File: config.mk
export PLATFORM = ihp-sg13g2
export DESIGN_NAME = memory_bus_arbiter
export DESIGN_NICKNAME = d
export VERILOG_FILES = /design/src/rtl/memory_bus_pkg.sv /design/src/rtl/rr_arbiter.sv /design/src/rtl/memory_bus_arbiter.sv
export SDC_FILE = /design/constraint.sdc
export NUM_CORES = 1
export LEC_CHECK = 0
export BUFFER_PORTS_ARGS = -buffer_cell sg13g2_buf_4
export CORE_ASPECT_RATIO = 0.8
export CORE_MARGIN = 20
export CORE_UTILIZATION = 30
export DETAILED_ROUTE_END_ITERATION = 10
export GPL_ROUTABILITY_DRIVEN = 0
export PLACE_DENSITY = 0.64
export SLEW_MARGIN = 20
export SYNTH_ARGS = -nofsm -noshare
export SYNTH_HDL_FRONTEND = slang
export SYNTH_SLANG_ARGS = --single-unit
File: constraint.sdc
create_clock -name clk -period 1.62 [get_ports clk]
set_input_delay 0.324 -clock clk [delete_from_list [all_inputs] [get_ports clk]]
set_output_delay 0.324 -clock clk [all_outputs]
set_load 0.01 [all_outputs]
File: src/rtl/memory_bus_pkg.sv
// Shared constants and helpers for the memory bus arbiter slice.
// Configuration macro: MEMBUS_FIXED_PRIO_EN (see rr_arbiter).
package memory_bus_pkg;

    localparam int DEFAULT_N_MASTERS       = 4;
    localparam int DEFAULT_MASTER_ID_WIDTH = 8;
    localparam int DEFAULT_ADDRESS_WIDTH   = 32;
    localparam int DEFAULT_DATA_WIDTH      = 16;

    // Width of a master select index; never below one bit so a select
    // field always exists in the downstream ID.
    function automatic int sel_width(input int n_masters);
        return (n_masters > 1) ? $clog2(n_masters) : 1;
    endfunction

endpackage

File: src/rtl/rr_arbiter.sv
// Request arbiter for the memory bus arbiter.
// Default build: round-robin, search starts one past the last accepted grant.
// MEMBUS_FIXED_PRIO_EN defined: fixed priority, lowest index wins, no history.
module rr_arbiter
    import memory_bus_pkg::*;
#(
    parameter int N_MASTERS = DEFAULT_N_MASTERS,
    parameter int SEL_WIDTH = sel_width(N_MASTERS)
) (
    input  logic                 clk,
    input  logic                 rstN,
    input  logic [N_MASTERS-1:0] req,
    input  logic                 advance,
    output logic [SEL_WIDTH-1:0] grant,
    output logic                 grant_valid
);

`ifdef MEMBUS_FIXED_PRIO_EN

    // Lowest requesting index wins; descending scan lets it overwrite others.
    always_comb begin
        // NOTE: every output of a combinational block gets a default first so no latch is inferred.
        grant       = '0;
        grant_valid = 1'b0;
        for (int i = N_MASTERS - 1; i >= 0; i--) begin
            if (req[i]) begin
                grant       = SEL_WIDTH'(i);
                grant_valid = 1'b1;
            end
        end
    end

    // Priority is stateless here, so clock, reset and advance have no load.
    logic unused_inputs;
    assign unused_inputs = &{1'b0, clk, rstN, advance};

`else

    logic [SEL_WIDTH-1:0] last_grant;
    int                   idx;

    // Closest requester after last_grant wins; descending offset scan keeps the nearest.
    always_comb begin
        grant       = '0;
        grant_valid = 1'b0;
        idx         = 0;
        for (int off = N_MASTERS; off >= 1; off--) begin
            idx = int'(last_grant) + off;
            if (idx >= N_MASTERS) begin
                idx = idx - N_MASTERS;
            end
            if (req[SEL_WIDTH'(idx)]) begin
                grant       = SEL_WIDTH'(idx);
                grant_valid = 1'b1;
            end
        end
    end

    // History moves only when a grant is actually accepted downstream.
    always_ff @(posedge clk or negedge rstN) begin
        // NOTE: clocked state uses non-blocking assignments so all flops update together.
        if (!rstN) begin
            last_grant <= SEL_WIDTH'(N_MASTERS - 1);
        end else if (advance) begin
            last_grant <= grant;
        end
    end

`endif

endmodule

File: src/rtl/memory_bus_arbiter.sv
// N-to-1 memory bus arbiter: arbitrated request path into a one-entry
// downstream register, and a one-entry response register routed back to
// the master named in the top bits of the downstream ID.
// Configuration macro: MEMBUS_FIXED_PRIO_EN selects fixed priority.
module memory_bus_arbiter
    import memory_bus_pkg::*;
#(
    parameter  int N_MASTERS       = DEFAULT_N_MASTERS,
    parameter  int MASTER_ID_WIDTH = DEFAULT_MASTER_ID_WIDTH,
    parameter  int ADDRESS_WIDTH   = DEFAULT_ADDRESS_WIDTH,
    parameter  int DATA_WIDTH      = DEFAULT_DATA_WIDTH,
    localparam int SEL_WIDTH       = sel_width(N_MASTERS),
    localparam int DS_ID_WIDTH     = MASTER_ID_WIDTH + SEL_WIDTH
) (
    input  logic                                        clk,
    input  logic                                        rstN,
    // upstream request ports
    input  logic [N_MASTERS-1:0][MASTER_ID_WIDTH-1:0]   upMsID,
    input  logic [N_MASTERS-1:0][ADDRESS_WIDTH-1:0]     upMsAddress,
    input  logic [N_MASTERS-1:0][DATA_WIDTH-1:0]        upMsData,
    input  logic [N_MASTERS-1:0]                        upMsWrite,
    input  logic [N_MASTERS-1:0]                        upMsValid,
    output logic [N_MASTERS-1:0]                        upMsReady,
    // upstream response ports
    output logic [N_MASTERS-1:0][MASTER_ID_WIDTH-1:0]   upSmID,
    output logic [N_MASTERS-1:0][DATA_WIDTH-1:0]        upSmData,
    input  logic [N_MASTERS-1:0]                        upSmReady,
    output logic [N_MASTERS-1:0]                        upSmValid,
    // downstream request port
    output logic [DS_ID_WIDTH-1:0]                      dnMsID,
    output logic [ADDRESS_WIDTH-1:0]                    dnMsAddress,
    output logic [DATA_WIDTH-1:0]                       dnMsData,
    output logic                                        dnMsWrite,
    output logic                                        dnMsValid,
    input  logic                                        dnMsReady,
    // downstream response port
    input  logic [DS_ID_WIDTH-1:0]                      dnSmID,
    input  logic [DATA_WIDTH-1:0]                       dnSmData,
    output logic                                        dnSmReady,
    input  logic                                        dnSmValid
);

    // ---------------- request path ----------------
    logic [SEL_WIDTH-1:0]     grant;
    logic                     grant_valid;
    logic                     req_free;
    logic                     req_accept;
    logic                     req_valid;
    logic [DS_ID_WIDTH-1:0]   req_id;
    logic [ADDRESS_WIDTH-1:0] req_address;
    logic [DATA_WIDTH-1:0]    req_data;
    logic                     req_write;

    rr_arbiter #(
        .N_MASTERS (N_MASTERS),
        .SEL_WIDTH (SEL_WIDTH)
    ) u_arbiter (
        .clk         (clk),
        .rstN        (rstN),
        .req         (upMsValid),
        .advance     (req_accept),
        .grant       (grant),
        .grant_valid (grant_valid)
    );

    // The register can take a new entry when empty or draining this cycle.
    // rstN gates acceptance so upMsReady is low for the whole reset window.
    assign req_free   = !req_valid || dnMsReady;
    assign req_accept = rstN && req_free && grant_valid;

    // Only the granted master sees ready, and only when the slot is free.
    always_comb begin
        upMsReady = '0;
        if (req_accept) begin
            upMsReady[grant] = 1'b1;
        end
    end

    // Request valid bit: refilled by the grant whenever the slot is free.
    always_ff @(posedge clk or negedge rstN) begin
        if (!rstN) begin
            req_valid <= 1'b0;
        end else if (req_free) begin
            req_valid <= grant_valid;
        end
    end

    // Request payload capture, tagged with the granted master index.
    // NOTE: payload flops carry no reset; the valid bit alone qualifies them.
    always_ff @(posedge clk) begin
        if (req_accept) begin
            req_id      <= {grant, upMsID[grant]};
            req_address <= upMsAddress[grant];
            req_data    <= upMsData[grant];
            req_write   <= upMsWrite[grant];
        end
    end

    assign dnMsValid   = req_valid;
    assign dnMsID      = req_id;
    assign dnMsAddress = req_address;
    assign dnMsData    = req_data;
    assign dnMsWrite   = req_write;

    // ---------------- response path ----------------
    logic [SEL_WIDTH-1:0]       dn_sel;
    logic                       dn_sel_ok;
    logic                       resp_valid;
    logic                       resp_drain;
    logic                       resp_take;
    logic                       resp_load;
    logic [SEL_WIDTH-1:0]       resp_sel;
    logic [MASTER_ID_WIDTH-1:0] resp_id;
    logic [DATA_WIDTH-1:0]      resp_data;

    // Selects beyond the last master are accepted but never stored.
    assign dn_sel     = dnSmID[DS_ID_WIDTH-1 -: SEL_WIDTH];
    assign dn_sel_ok  = 32'(dn_sel) < 32'(N_MASTERS);
    assign resp_drain = |(upSmValid & upSmReady);
    assign dnSmReady  = !resp_valid || resp_drain;
    assign resp_take  = dnSmValid && dnSmReady;
    assign resp_load  = resp_take && dn_sel_ok;

    // Route the held response to the one master it belongs to.
    always_comb begin
        upSmValid = '0;
        if (resp_valid) begin
            upSmValid[resp_sel] = 1'b1;
        end
    end

    assign upSmID   = {N_MASTERS{resp_id}};
    assign upSmData = {N_MASTERS{resp_data}};

    // Response valid bit: a load wins over a simultaneous drain.
    always_ff @(posedge clk or negedge rstN) begin
        if (!rstN) begin
            resp_valid <= 1'b0;
        end else if (resp_load) begin
            resp_valid <= 1'b1;
        end else if (resp_drain) begin
            resp_valid <= 1'b0;
        end
    end

    // Response payload capture: split the downstream ID into select and master ID.
    always_ff @(posedge clk) begin
        if (resp_load) begin
            resp_sel  <= dn_sel;
            resp_id   <= dnSmID[MASTER_ID_WIDTH-1:0];
            resp_data <= dnSmData;
        end
    end

endmodule

# Word-level counts from Yosys, hierarchy flattened
# Cells that the tools add are included.
# totals
register_bits,89
inputBits,266
output_inout_bits,165
word_cells,82
# op_classes
add_sub_neg,8
magnitude_cmp,12
n_mux,40
bitwise_logic,1
n_reduce_logical,11
# op_table
cell,count
$bmux 32 s2,1
$bmux 16 s2,1
$mux 32,1
$mux 1,17
$bmux 8 s2,1
$lt 2x4->1 const B,4
$mux 16,1
$mux 2,8
$bmux 1 s2,5
$ge 3x3->1 const B,3
$mux 4,2
$mux 8,1
$sub 2x1->2 const B,4
$add 2x2->3 const B,2
$lt 2x3->1 const B,2
$logic_and 1x1->1,5
$add 2x3->4 const B,1
$and 4x4->4,1
$demux 1 s2,2
$ge 2x1->1 const B,2
$ge 4x3->1 const B,1
$reduce_or 4->1,1
$add 2x1->3 const B,1
$logic_not 1->1,2
2 further kinds,3

# Logic depth before layout (Yosys ltp)
# Gate-level depths: netlist (run 1).
# logic_depth
depth_word,15
depth_mapped,9
mapped_depth_nobuf,5

# By module
# From an unflattened synthesis (run 1), not the netlist that was laid out.
# unflattened
cells_unflattened,376
area_unflattened_um2,9356.8
# modules_own_cells
mod,instances,cells_per_inst,area_each_um2,seq_area_each_um2
memory_bus_arbiter,1,355,9077.4,4262.0
rr_arbiter,1,21,279.4,98.0

# Worst setup path before layout (run 1)
# Ideal clock, no wire load.
# synth_timing
path_type,input to output
startpoint,in upMsValid[0]
endpoint,out upMsReady[2]
arrival_ns,1.049
t_required_ns,1.296
setup_slack_ns,0.247
path_stages,7
n_path_buf,4
path_cell_list,buf_8 or2_1 a221oi_1 buf_4 buf_16 buf_16 and2_1
# synth_via
elab_chain_len,12
word_cells_on_any_way,27
cone_classes,order compare: 2; mux: 23; reduce/logical: 2
# synth_rtl
element,line_no,rtl
"start, declared",memory_bus_arbiter.sv:22,"input logic [N_MASTERS-1:0] upMsValid,"
$bmux 1 s2,rr_arbiter.sv:52,if (req[SEL_WIDTH'(idx)]) begin
$mux 1 (not written as such) (2 in series),rr_arbiter.sv:52,
$mux 2 (4 in series),rr_arbiter.sv:52,
$lt 2x3->1 (not written as such) or $ge 2x1->1 (tied branches),memory_bus_arbiter.sv:75,upMsReady[grant] = 1'b1;
$logic_and 1x1->1 (not written as such),memory_bus_arbiter.sv:75,
$mux 1 (not written as such),memory_bus_arbiter.sv:75,
$demux 1 s2,memory_bus_arbiter.sv:75,
$mux 4 *,memory_bus_arbiter.sv:74,if (req_accept) begin
"end, declared",memory_bus_arbiter.sv:23,"output logic [N_MASTERS-1:0] upMsReady,"
# Mark *: on every way between the ends. The rest lies on a longest branch, timed or not. The select of a mux whose other input is x is not followed.

# Worst setup path after layout (run 1)
# layout_timing
startpoint,reg u_arbiter.last_grant[1]
endpoint,out upMsReady[2]
# layout_via
elab_chain_len,15
word_cells_on_any_way,43
cone_classes,add/sub: 8; order compare: 6; mux: 27; reduce/logical: 2
# layout_rtl
element,line_no,rtl
"start, declared",rr_arbiter.sv:39,logic [SEL_WIDTH-1:0] last_grant;
"start signal, assigned",rr_arbiter.sv:63,last_grant <= SEL_WIDTH'(N_MASTERS - 1);
"start signal, assigned",rr_arbiter.sv:65,last_grant <= grant;
$add 2x3->4,rr_arbiter.sv:48,idx = int'(last_grant) + off;
$ge 4x3->1 or $sub 2x1->2 (tied branches),"rr_arbiter.sv:49, rr_arbiter.sv:50",
$mux 2,rr_arbiter.sv:49,if (idx >= N_MASTERS) begin
$bmux 1 s2,rr_arbiter.sv:52,
$mux 1 (not written as such) (2 in series),rr_arbiter.sv:52,
$mux 2 (4 in series),rr_arbiter.sv:52,
$lt 2x3->1 (not written as such) or $ge 2x1->1 (tied branches),memory_bus_arbiter.sv:75,
$logic_and 1x1->1 (not written as such),memory_bus_arbiter.sv:75,
$mux 1 (not written as such),memory_bus_arbiter.sv:75,
$demux 1 s2,memory_bus_arbiter.sv:75,
$mux 4 *,memory_bus_arbiter.sv:74,
# Marks and branches as above.

==> results of run 1 <==
-- cells in the mapped netlist --
cell type / number
buf_2: 12
a21o_1: 1
nor2b_1: 5
o21ai_1: 101
a21oi_2: 1
a22oi_1: 57
a221oi_1: 60
dfrbpq_1: 89
and3_1: 3
nor2_2: 2
or2_1: 2
nand2b_1: 5
mux4_1: 1
buf_1: 79
nand3_1: 22
inv_2: 2
buf_8: 25
tiehi: 1
mux2_1: 84
a21oi_1: 4
nor2_1: 6
nand2_1: 9
nor3_1: 2
buf_4: 19
inv_1: 59
buf_16: 4
and2_1: 4
-- worst register-to-register path, stage by stage (launching register included) --
cell	delay, ns
dfrbpq_2	0.23
nor2b_1	0.14
o21ai_1	0.09
nor2_2	0.26
buf_4	0.22
buf_2	0.14
a221oi_1	0.12
a22oi_1	0.09
-- logic make-up after synthesis --
family	synth area share
compound gates	0.225
buf+inv	0.188
flops	0.397
mux	0.142
other cells	0.000660
simple gates	0.0484
-- state kept, by name (all words and copies together) (netlist names) --
| signal | count |
|---|---|
| u_arbiter.last_grant | 2 |
| dnMsAddress | 32 |
| dnMsData | 16 |
| dnMsID | 10 |
| dnMsWrite | 1 |
| dnMsValid | 1 |
| resp_data | 16 |
| resp_id | 8 |
| resp_valid | 1 |
| resp_sel | 2 |
-- per-stage QoR --
step                TNS [ns]  setup WS [ns]  area, sq um  hold slack [ns]   util
floorplan                  0          0.247        11600            0.288      -
global placement    -0.00255       -0.00255        17100            0.282  0.481
detailed placement         0         0.0119        17100            0.286  0.481
CTS                        0        0.00583        17900            0.164  0.504
global route               0      0.0000762        18000            0.141  0.506
finish                     0         0.0850        18000            0.192  0.506
-- layer usage --
| layer | share of wire | vias up |
|---|---|---|
| Metal3 | 0.47 | 109 |
| Metal1 | - | 3337 |
| Metal5 | 0.0010 | - |
| Metal2 | 0.51 | 2899 |
| Metal4 | 0.016 | 2 |
-- final timing paths --
kind | depth (start not counted) | end | slack [ns]
worst max-delay path | 7 | upMsReady[2] | 0.09
worst min-delay path | 2 | resp_valid | 0.19
worst max register to register | 7 | dnMsID[2] | 0.21
worst min register to register | 2 | dnMsID[9] | 0.30
max in group asynchronous | 1 | u_arbiter.last_grant[1] | 1.36
min in group asynchronous | 1 | resp_valid | 0.23
-- final cells by class --
type / count / area (sq um) / share of cell area
clock buffer: 17 / 749 / 0.0417
clock inverter: 7 / 38.1 / 0.00212
timing repair buffer: 547 / 7280 / 0.405
tie: 85 / 617 / 0.0343
sequential: 89 / 4360 / 0.243
inverter: 61 / 336 / 0.0187
multi-input combinational: 369 / 4590 / 0.255
-- repair_timing --
item | 4_1_cts | 5_1_grt
resized for setup | 4 | 4
hold endpoints to repair | 0 | 0
setup endpoints to repair | 3 | 3
pin swaps | 2 | 1
setup buffers | 2 | 4
-- power breakdown --
part	total, W	internal (W)	switching, W
sequential	0.00431	0.00387	0.000448
clock	0.00222	0.00149	0.000729
combinational	0.00457	0.00266	0.00191
==> qor.yml, run 1 <==
sta:
  fanout_violations: 1
  min_period_ns: 1.53
  setup_viol: 0
  fin_crit_sh: 0.948
  rsz0062_at_grt: "false"
  skew_ns: 0.0151
  fmax_ghz: 0.651
  hold_viol_final: 0
  worstMarginPinSlew_ns: 0.308
  slew_viol_final: 0
  slew_headroom: 0.877
route:
  metal4WireLength_microns: 639
  drt-initial-drc-count: 251
  wl_microns: 39100
  via_per_inst: 5.40
  ant_nets: 0
  drt-metal2-wl_microns: 19900
  drc: 0
  via_count: 6347
  metal3_length_microns: 18600
  wl_per_cell_microns: 33.3
  drtPass1Iterations: 5
flow_run:
  cap_violations: 0
yosys:
  postSynthAreaPerCell_sq_um: 16.7
  syn_area_sq_mm: 0.0110
  ys_ff_latch: 89
  synth_top_area_share: 0.397
  syn_inst: 659
  synth.area.top_cells: "dfrbpq_1 40%, mux2_1 14%, o21ai_1 8.3%"
  ys_warn_count: 1
  synth.largest_area_cell: "dfrbpq_1"
  ys_seq_area_frac: 0.397
  yosysUniqueCellTypes: 27
global_route:
  grt_overflow: 0
  grt_pass1_wl_microns: 55100
  busiest_layer: "Metal2"
  metal3_usage: 0.164
  grt_max_degree: 17
  grt_pass1_vias: 6859
  antenna_found_initial: 0
  use_metal4: 0.000162
  metal2_usage: 0.216
  grt_usage: 0.0938
finish:
  n_fill_cell: 2060
  layout_common_cells: "437 x buf_4, 101 x o21ai_1, 87 x dfrbpq_1"
  nets: 1436
  layout-drive-gt1-share: 0.420
  layoutNonFillerInstCount: 1175
  antenna_cells: 0
  layout_commonest_cell: "buf_4"
  syn2layout_area_growth_pct: 63.4
status:
  status: "finished with violations"
  violations: "max-fanout violations"
floorplanning:
  core_sq_mm: 0.0355
  die_h_microns: 211
  fp.dieArea_sq_mm: 0.0537
  rows: 44
  tapCellCount: 0
  io_pins: 431
  die_w_microns: 254
  initial_utilization: 0.310
clock_network:
  cts.sinks: 89
  cts_buffers: 17
  cts_tree: "done"
  clk_latency_ns: 0.30
  cts_max_path_buffers: 2
  clk_pin_slew_ns: 0.03
  ctsHoldBuffers: 0
  clockRootBuffer: "buf_8"
  htreeDepth: 4
setup_path:
  path_buf_inv: 4
  criticalPathCategory: "reg -> out"
  cp_max_fo: 8
  max_stage_delay_ns: 0.20
  worstPathArrival_ns: 1.21
  cp-startpoint: "u_arbiter.last_grant[1]"
  crit_chain: "inv_2 -> a21o_1 -> a221oi_1 -> buf_2 -> buf_8 -> and2_1 -> buf_4"
  critPathCaptureType: "output port"
  r2r_start: "u_arbiter.last_grant[0]"
  required_ns: 1.30
  slowest_stage: "dfrbpq_2"
  critPathLaunchType: "flop"
  cp_top_family: "buffers and inverters"
worst_hold_path:
  hold_path.class: "in -> reg"
  hp-start: "dnSmValid"
placed_design:
  port_buffers: 430
  dp_cells: 1145
  dp_hpwl_microns: 34100
power_and_ir_drop:
  p_leak_nw: 1260
  ir_drop_v: 0.00820
  p_per_area_mw_per_mm2: 618
  power_w: 0.0111
No activity file was read; power rests on OpenSTA's default activity.
==> inputs of run 2 (changes only) <==
Settings changed: ABC_AREA from default to 1, CTS_CLUSTER_DIAMETER from default to 100.
==> run 2 against run 1 <==
  * The flow finishes with violations (max-fanout violations, negative setup slack)
  * Area after synthesis shrank 0.91%
  * Global-route usage increased by 0.32 points
  * Critical path depth increased by 5
  * Non-clock buffer count up 13
  * Synthesized cell count grew 19%
  * Worst hold slack gained 0.016 ns
  * Via count increased by 3.3%
  * Sequential share of layout area fell by 1.3 points
  * Cell area is 5.6% higher
  * Setup slack lost 0.14 ns
  * Cell count is 12% higher
  * Largest cell class unchanged
  * Highest routed layer unchanged
==> qor.yml, run 2 <==
sta:
  fanout_violations: 1
  skew_ns: 0.00835
  rsz0062_at_grt: "true"
  fmax_ghz: 0.599
  setup_tns_ns: -0.120
  slew_viol_final: 0
  worstMarginPinSlew_ns: 0.207
  min_period_ns: 1.67
  setup_viol: 4
  hold_viol_final: 0
  fin_crit_sh: 1.03
  layout_setup_ws_ns: -0.0506
  slew_headroom: 0.918
floorplanning:
  rows: 44
  die_h_microns: 210
  tapCellCount: 0
  io_pins: 431
  core_sq_mm: 0.0354
  fp.dieArea_sq_mm: 0.0533
  initial_utilization: 0.308
  die_w_microns: 253
route:
  ant_nets: 0
  drt-metal2-wl_microns: 18300
  wl_microns: 39900
  wl_per_cell_microns: 30.2
  drtPass1Iterations: 4
  metal3_length_microns: 20800
  metal4WireLength_microns: 760
  drt-initial-drc-count: 185
  via_count: 6559
  via_per_inst: 4.97
  drc: 0
yosys:
  synth_top_area_share: 0.400
  syn_inst: 781
  synth.largest_area_cell: "dfrbpq_1"
  synth_common_cells: "176 x nand3_1, 101 x nor2b_1, 89 x buf_1, 89 x dfrbpq_1, 73 x nand2_1"
  synthSimpleGateAreaFrac: 0.373
  syn_area_sq_mm: 0.0109
  yosysMostFrequentCell: "nand3_1"
  synth-xor-area-share: 0.00266
  yosysUniqueCellTypes: 27
  synth-compound-area-share: 0.0618
  ys_warn_count: 1
  synthFlopType: "dfrbpq_1"
  postSynthAreaPerCell_sq_um: 14.0
  synth_mux_area_frac: 0.0400
  ys_seq_area_frac: 0.400
  synth.area.top_cells: "dfrbpq_1 40%, nand3_1 15%, nor2b_1 8.4%"
  synth_comb_area_leader: "simple AND/OR/NAND/NOR gates"
  ys_ff_latch: 89
global_route:
  grt_usage: 0.0969
  grt_pass1_vias: 7168
  grt_pass1_wl_microns: 56600
  grt_max_degree: 17
  grt_overflow: 0
  antenna_found_initial: 0
clock_network:
  ctsHoldBuffers: 0
  clk_pin_slew_ns: 0.03
  clockRootBuffer: "buf_8"
  cts_tree: "done"
  htreeDepth: 4
  cts_max_path_buffers: 2
  cts.sinks: 89
  cts_buffers: 17
  clk_latency_ns: 0.30
setup_path:
  rr_worst_depth: 16
  cp_common_cell: "nand2_2"
  timing.rr.end: "dnMsID[0]"
  worstPathArrival_ns: 1.35
  cp-startpoint: "u_arbiter.last_grant[0]"
  reg2reg_slack_ns: 0.11
  cp.depth: 12
  critPathCaptureType: "output port"
  cp_max_fo: 6
  r2r_start: "u_arbiter.last_grant[0]"
  crit_chain: "buf_8 -> inv_8 -> nand2_2 -> nand2_2 -> nand2_1 -> buf_1 -> nand2_2 -> nand2_1 -> nand2_2 -> buf_8 -> nor3_2 -> buf_4"
  cp_top_family: "buffers and inverters"
  critPathLaunchType: "flop"
  required_ns: 1.30
  criticalPathCategory: "reg -> out"
  path_buf_inv: 5
  crit_end: "upMsReady[2]"
  slowest_stage: "dfrbpq_2"
  max_stage_delay_ns: 0.20
finish:
  layout_commonest_cell: "buf_4"
  syn2layout_area_growth_pct: 74.1
  nets: 1581
  largest_reg_flops: 32
  antenna_cells: 0
  layout_common_cells: "453 x buf_4, 176 x nand3_1, 99 x nor2b_1"
  layout-drive-gt1-share: 0.441
worst_hold_path:
  hold_path.class: "in -> reg"
placed_design:
  post-place-ws_ns: -0.00700
  port_buffers: 430
  dp_hpwl_microns: 35000
status:
  violations: "max-fanout violations, negative setup slack"
  status: "finished with violations"
flow_run:
  cap_violations: 0
-- run 2: cell types whose count changed in the layout (fill, tap and decap cells not counted), moves of 22 or more --
cell / delta
inv_1: -48
nor2b_1: +94
o21ai_1: -99
a221oi_1: -60
mux2_1: -60
a22oi_1: -55
buf_8: +22
buf_1: -30
a21oi_1: +47
nand2b_1: +53
nand2_1: +65
nand3_1: +154
-- run 2: how the worst min path moves through the flow --
stage	from	end	cells past startpoint	slack (ns)
after floorplan	dnMsID[9]	dnMsID[9]	2	0.29
after global placement	dnMsID[9]	dnMsID[9]	2	0.30
after detailed placement	dnMsID[9]	dnMsID[9]	2	0.30
after CTS	dnSmID[9]	resp_sel[1]	3	0.17
after global routing	dnSmData[10]	resp_data[10]	2	0.17
final	dnSmID[9]	resp_sel[1]	3	0.21
-- run 2: kinds of logic (layout without fill, tap and decap cells) --
kind of cell / Yosys count / count (layout)
multiplexers: 24 / 24
AO/OA/AOI/OAI: 67 / 67
buffers and inverters: 143 / 598
XOR/XNOR: 2 / 2
other: 1 / 85
flip-flops: 89 / 89
AND/OR/NAND/NOR: 455 / 455
-- run 2: what timing repair did --
item	in CTS	in global routing
pin swaps	2	8
cloned	0	0
setup buffers	11	2
endpoints found under the setup margin	4	59
resized for setup	11	43
-- run 2: layer usage --
layer	part of all wire	vias to the layer above	track usage
Metal1	-	3575	-
Metal2	0.46	2884	0.204
Metal3	0.52	98	0.185
Metal4	0.019	2	0
Metal5	0.00045	-	0
-- run 2: tightest hold or removal path: cells and delay by family --
family	cells	cell delay (ns)
AO/OA/AOI/OAI	1	0.03
AND/OR/NAND/NOR	1	0.06
buffers and inverters	1	0.06
-- run 2: metrics by stage --
stage                     hold WS [ns]  area [sq um]   util  std cells
after floorplan                  0.293         11500      -        865
after global placement           0.296         17800  0.504       1282
after detailed placement         0.297         17800  0.504       1283
after CTS                        0.173         18800  0.531       1318
after global routing             0.166         19000  0.537       1320
final                            0.208         19000  0.537       1320
-- run 2: final cells by class --
type	count	area [sq um]
Fill cell	2058	16400
Timing Repair Buffer	560	7860
Multi-Input combinational cell	548	5240
Sequential cell	89	4360
Clock buffer	17	749
Tie cell	85	617
Inverter	14	103
Clock inverter	7	38.1
Power of run 2 is not shown: default switching activity piles up to over one toggle a cycle in this logic, so the estimate is an artifact.
==> inputs of run 3 (changes only) <==
Settings changed: PLACE_DENSITY 0.64 to 0.66.
Clock period 1.62 ns to 1.5 ns, I/O delays scaled along.
==> run 3 against run 2 <==
  * The run still ends with max-fanout violations, negative setup slack unresolved
  * Critical endpoint is now upMsReady[0]
  * Sequential share of layout area is 0.78 points lower
  * Cell area rose by 3.5%
  * Critical path depth grew 1
  * Core utilization up 1.9 points
  * Sequential cell count unchanged
  * Die area is the same
  * Register-to-register slack lost 0.23 ns
  * Clock skew rose by 0.0020 ns
==> qor.yml, run 3 (synthesis results as in run 2) <==
sta:
  fmax_ghz: 0.590
  rsz0062_at_grt: "true"
  skew_ns: 0.0103
  setup_viol: 60
  hold_viol_final: 0
  fin_crit_sh: 1.13
  layout_setup_ws_ns: -0.196
  setup_tns_ns: -5.43
  worstMarginPinSlew_ns: 0.209
  slew_viol_final: 0
  fanout_violations: 1
  slew_headroom: 0.917
  min_period_ns: 1.70
floorplanning:
  core_sq_mm: 0.0354
  io_pins: 431
  die_w_microns: 253
  fp.dieArea_sq_mm: 0.0533
  tapCellCount: 0
  initial_utilization: 0.308
  die_h_microns: 210
  rows: 44
setup_path:
  criticalPathCategory: "reg -> out"
  critPathCaptureType: "output port"
  path_buf_inv: 5
  crit_chain: "buf_8 -> buf_1 -> xnor2_1 -> nor2_2 -> nor2_2 -> nand2_2 -> nand2_2 -> nand2_2 -> nand2_2 -> buf_8 -> buf_8 -> nor2_2 -> buf_8"
  slowest_stage: "dfrbpq_2"
  cp_top_family: "buffers and inverters"
  critPathLaunchType: "flop"
  cp_max_fo: 8
  max_stage_delay_ns: 0.20
  worstPathArrival_ns: 1.40
  required_ns: 1.20
route:
  via_count: 6682
  ant_nets: 0
  wl_microns: 40800
  via_per_inst: 4.99
  drc: 0
  drt-initial-drc-count: 207
  drtPass1Iterations: 4
  wl_per_cell_microns: 30.5
placed_design:
  dp_hpwl_microns: 35200
  port_buffers: 430
finish:
  antenna_cells: 0
  syn2layout_area_growth_pct: 80.3
  layout_commonest_cell: "buf_4"
  layout-drive-gt1-share: 0.454
  layout_common_cells: "444 x buf_4, 176 x nand3_1, 96 x nor2b_1"
  n_fill_cell: 1976
  fin_util: 0.555
  largest_reg_flops: 32
  nets: 1600
clock_network:
  cts_buffers: 17
  htreeDepth: 4
  cts.sinks: 89
  cts_tree: "done"
  clockRootBuffer: "buf_8"
  clk_pin_slew_ns: 0.03
  clk_latency_ns: 0.30
  cts_max_path_buffers: 2
global_route:
  grt_overflow: 0
  grt_pass1_wl_microns: 58900
  antenna_found_initial: 0
  grt_usage: 0.100
  grt_max_degree: 17
  grt_pass1_vias: 7390
flow_run:
  cap_violations: 0
status:
  status: "finished with violations"
  violations: "max-fanout violations, negative setup slack"
worst_hold_path:
  hold_path.class: "in -> reg"
==> run 3: cell types whose count changed in the layout (fill, tap and decap cells not counted), moves of 4 or more <==
| cell | change |
|---|---|
| buf_2 | -5 |
| nor3_2 | +4 |
| nor3_1 | -4 |
| buf_1 | +6 |
| nand2_2 | +5 |
| buf_8 | +22 |
| nand2_1 | -5 |
| buf_4 | -9 |
| buf_16 | +5 |
==> run 3: timing repair <==
| action | in CTS | in global routing |
|---|---|---|
| hold buffers | 0 | 0 |
| gates resized for setup | 42 | 40 |
| pin swaps | 12 | 12 |
| endpoints found under the setup margin | 26 | 64 |
| setup buffers | 15 | 7 |
==> run 3: worst paths after layout <==
check / endpoint / startpoint / cells after the start / slack [ns]
worst max-delay path: upMsReady[0] / u_arbiter.last_grant[0] / 13 / -0.20
max in group asynchronous: dnMsValid / rstN / 1 / 1.27
worst max register to register: dnMsAddress[4] / u_arbiter.last_grant[0] / 18 / -0.12
min in group asynchronous: resp_valid / rstN / 1 / 0.20
worst min register to register: dnMsID[9] / dnMsID[9] / 2 / 0.29
worst min-delay path: resp_sel[1] / dnSmID[9] / 3 / 0.17
==> run 3: routing by layer <==
metal   wire length [microns]  vias to the layer above  global-route usage
Metal1                      -                     3612                   -
Metal2                  19400                     2975               0.217
Metal3                  21000                       93               0.187
Metal4                    434                        2                   0
Metal5                      4                        -                   0
==> run 3: worst reg2reg max path: stages (launching register included) <==
cell,delay (ns)
dfrbpq_2,0.20
buf_8,0.09
buf_1,0.07
xnor2_1,0.10
nor2_2,0.07
nor2_2,0.04
nand2_2,0.04
nand2_2,0.07
nand2_1,0.05
nand2_2,0.08
buf_8,0.10
buf_8,0.08
nor2_2,0.10
buf_8,0.13
buf_16,0.08
nand2_1,0.05
nand3_1,0.06
nor2b_1,0.04
nor2b_1,0.06
==> run 3: final cells by class <==
cell class / count / area, sq um / share of cell area
Inverter: 14 / 96.2 / 0.00490
Multi-Input combinational cell: 548 / 5310 / 0.270
Sequential cell: 89 / 4360 / 0.222
Tie cell: 85 / 617 / 0.0314
Clock inverter: 7 / 38.1 / 0.00194
Clock buffer: 17 / 749 / 0.0381
Timing Repair Buffer: 579 / 8470 / 0.431
==> run 3: per-stage QoR <==
| step | setup slack, ns | instance area (sq um) | hold WS (ns) | cells |
|---|---|---|---|---|
| floorplan | 0.0639 | 11500 | 0.293 | 865 |
| global route | -0.276 | 19600 | 0.154 | 1339 |
| detailed placement | -0.194 | 18100 | 0.290 | 1294 |
| finish | -0.196 | 19600 | 0.173 | 1339 |
| global placement | -0.139 | 18100 | 0.288 | 1292 |
| CTS | -0.166 | 19300 | 0.130 | 1332 |
Power of run 3 is left out for the same reason.
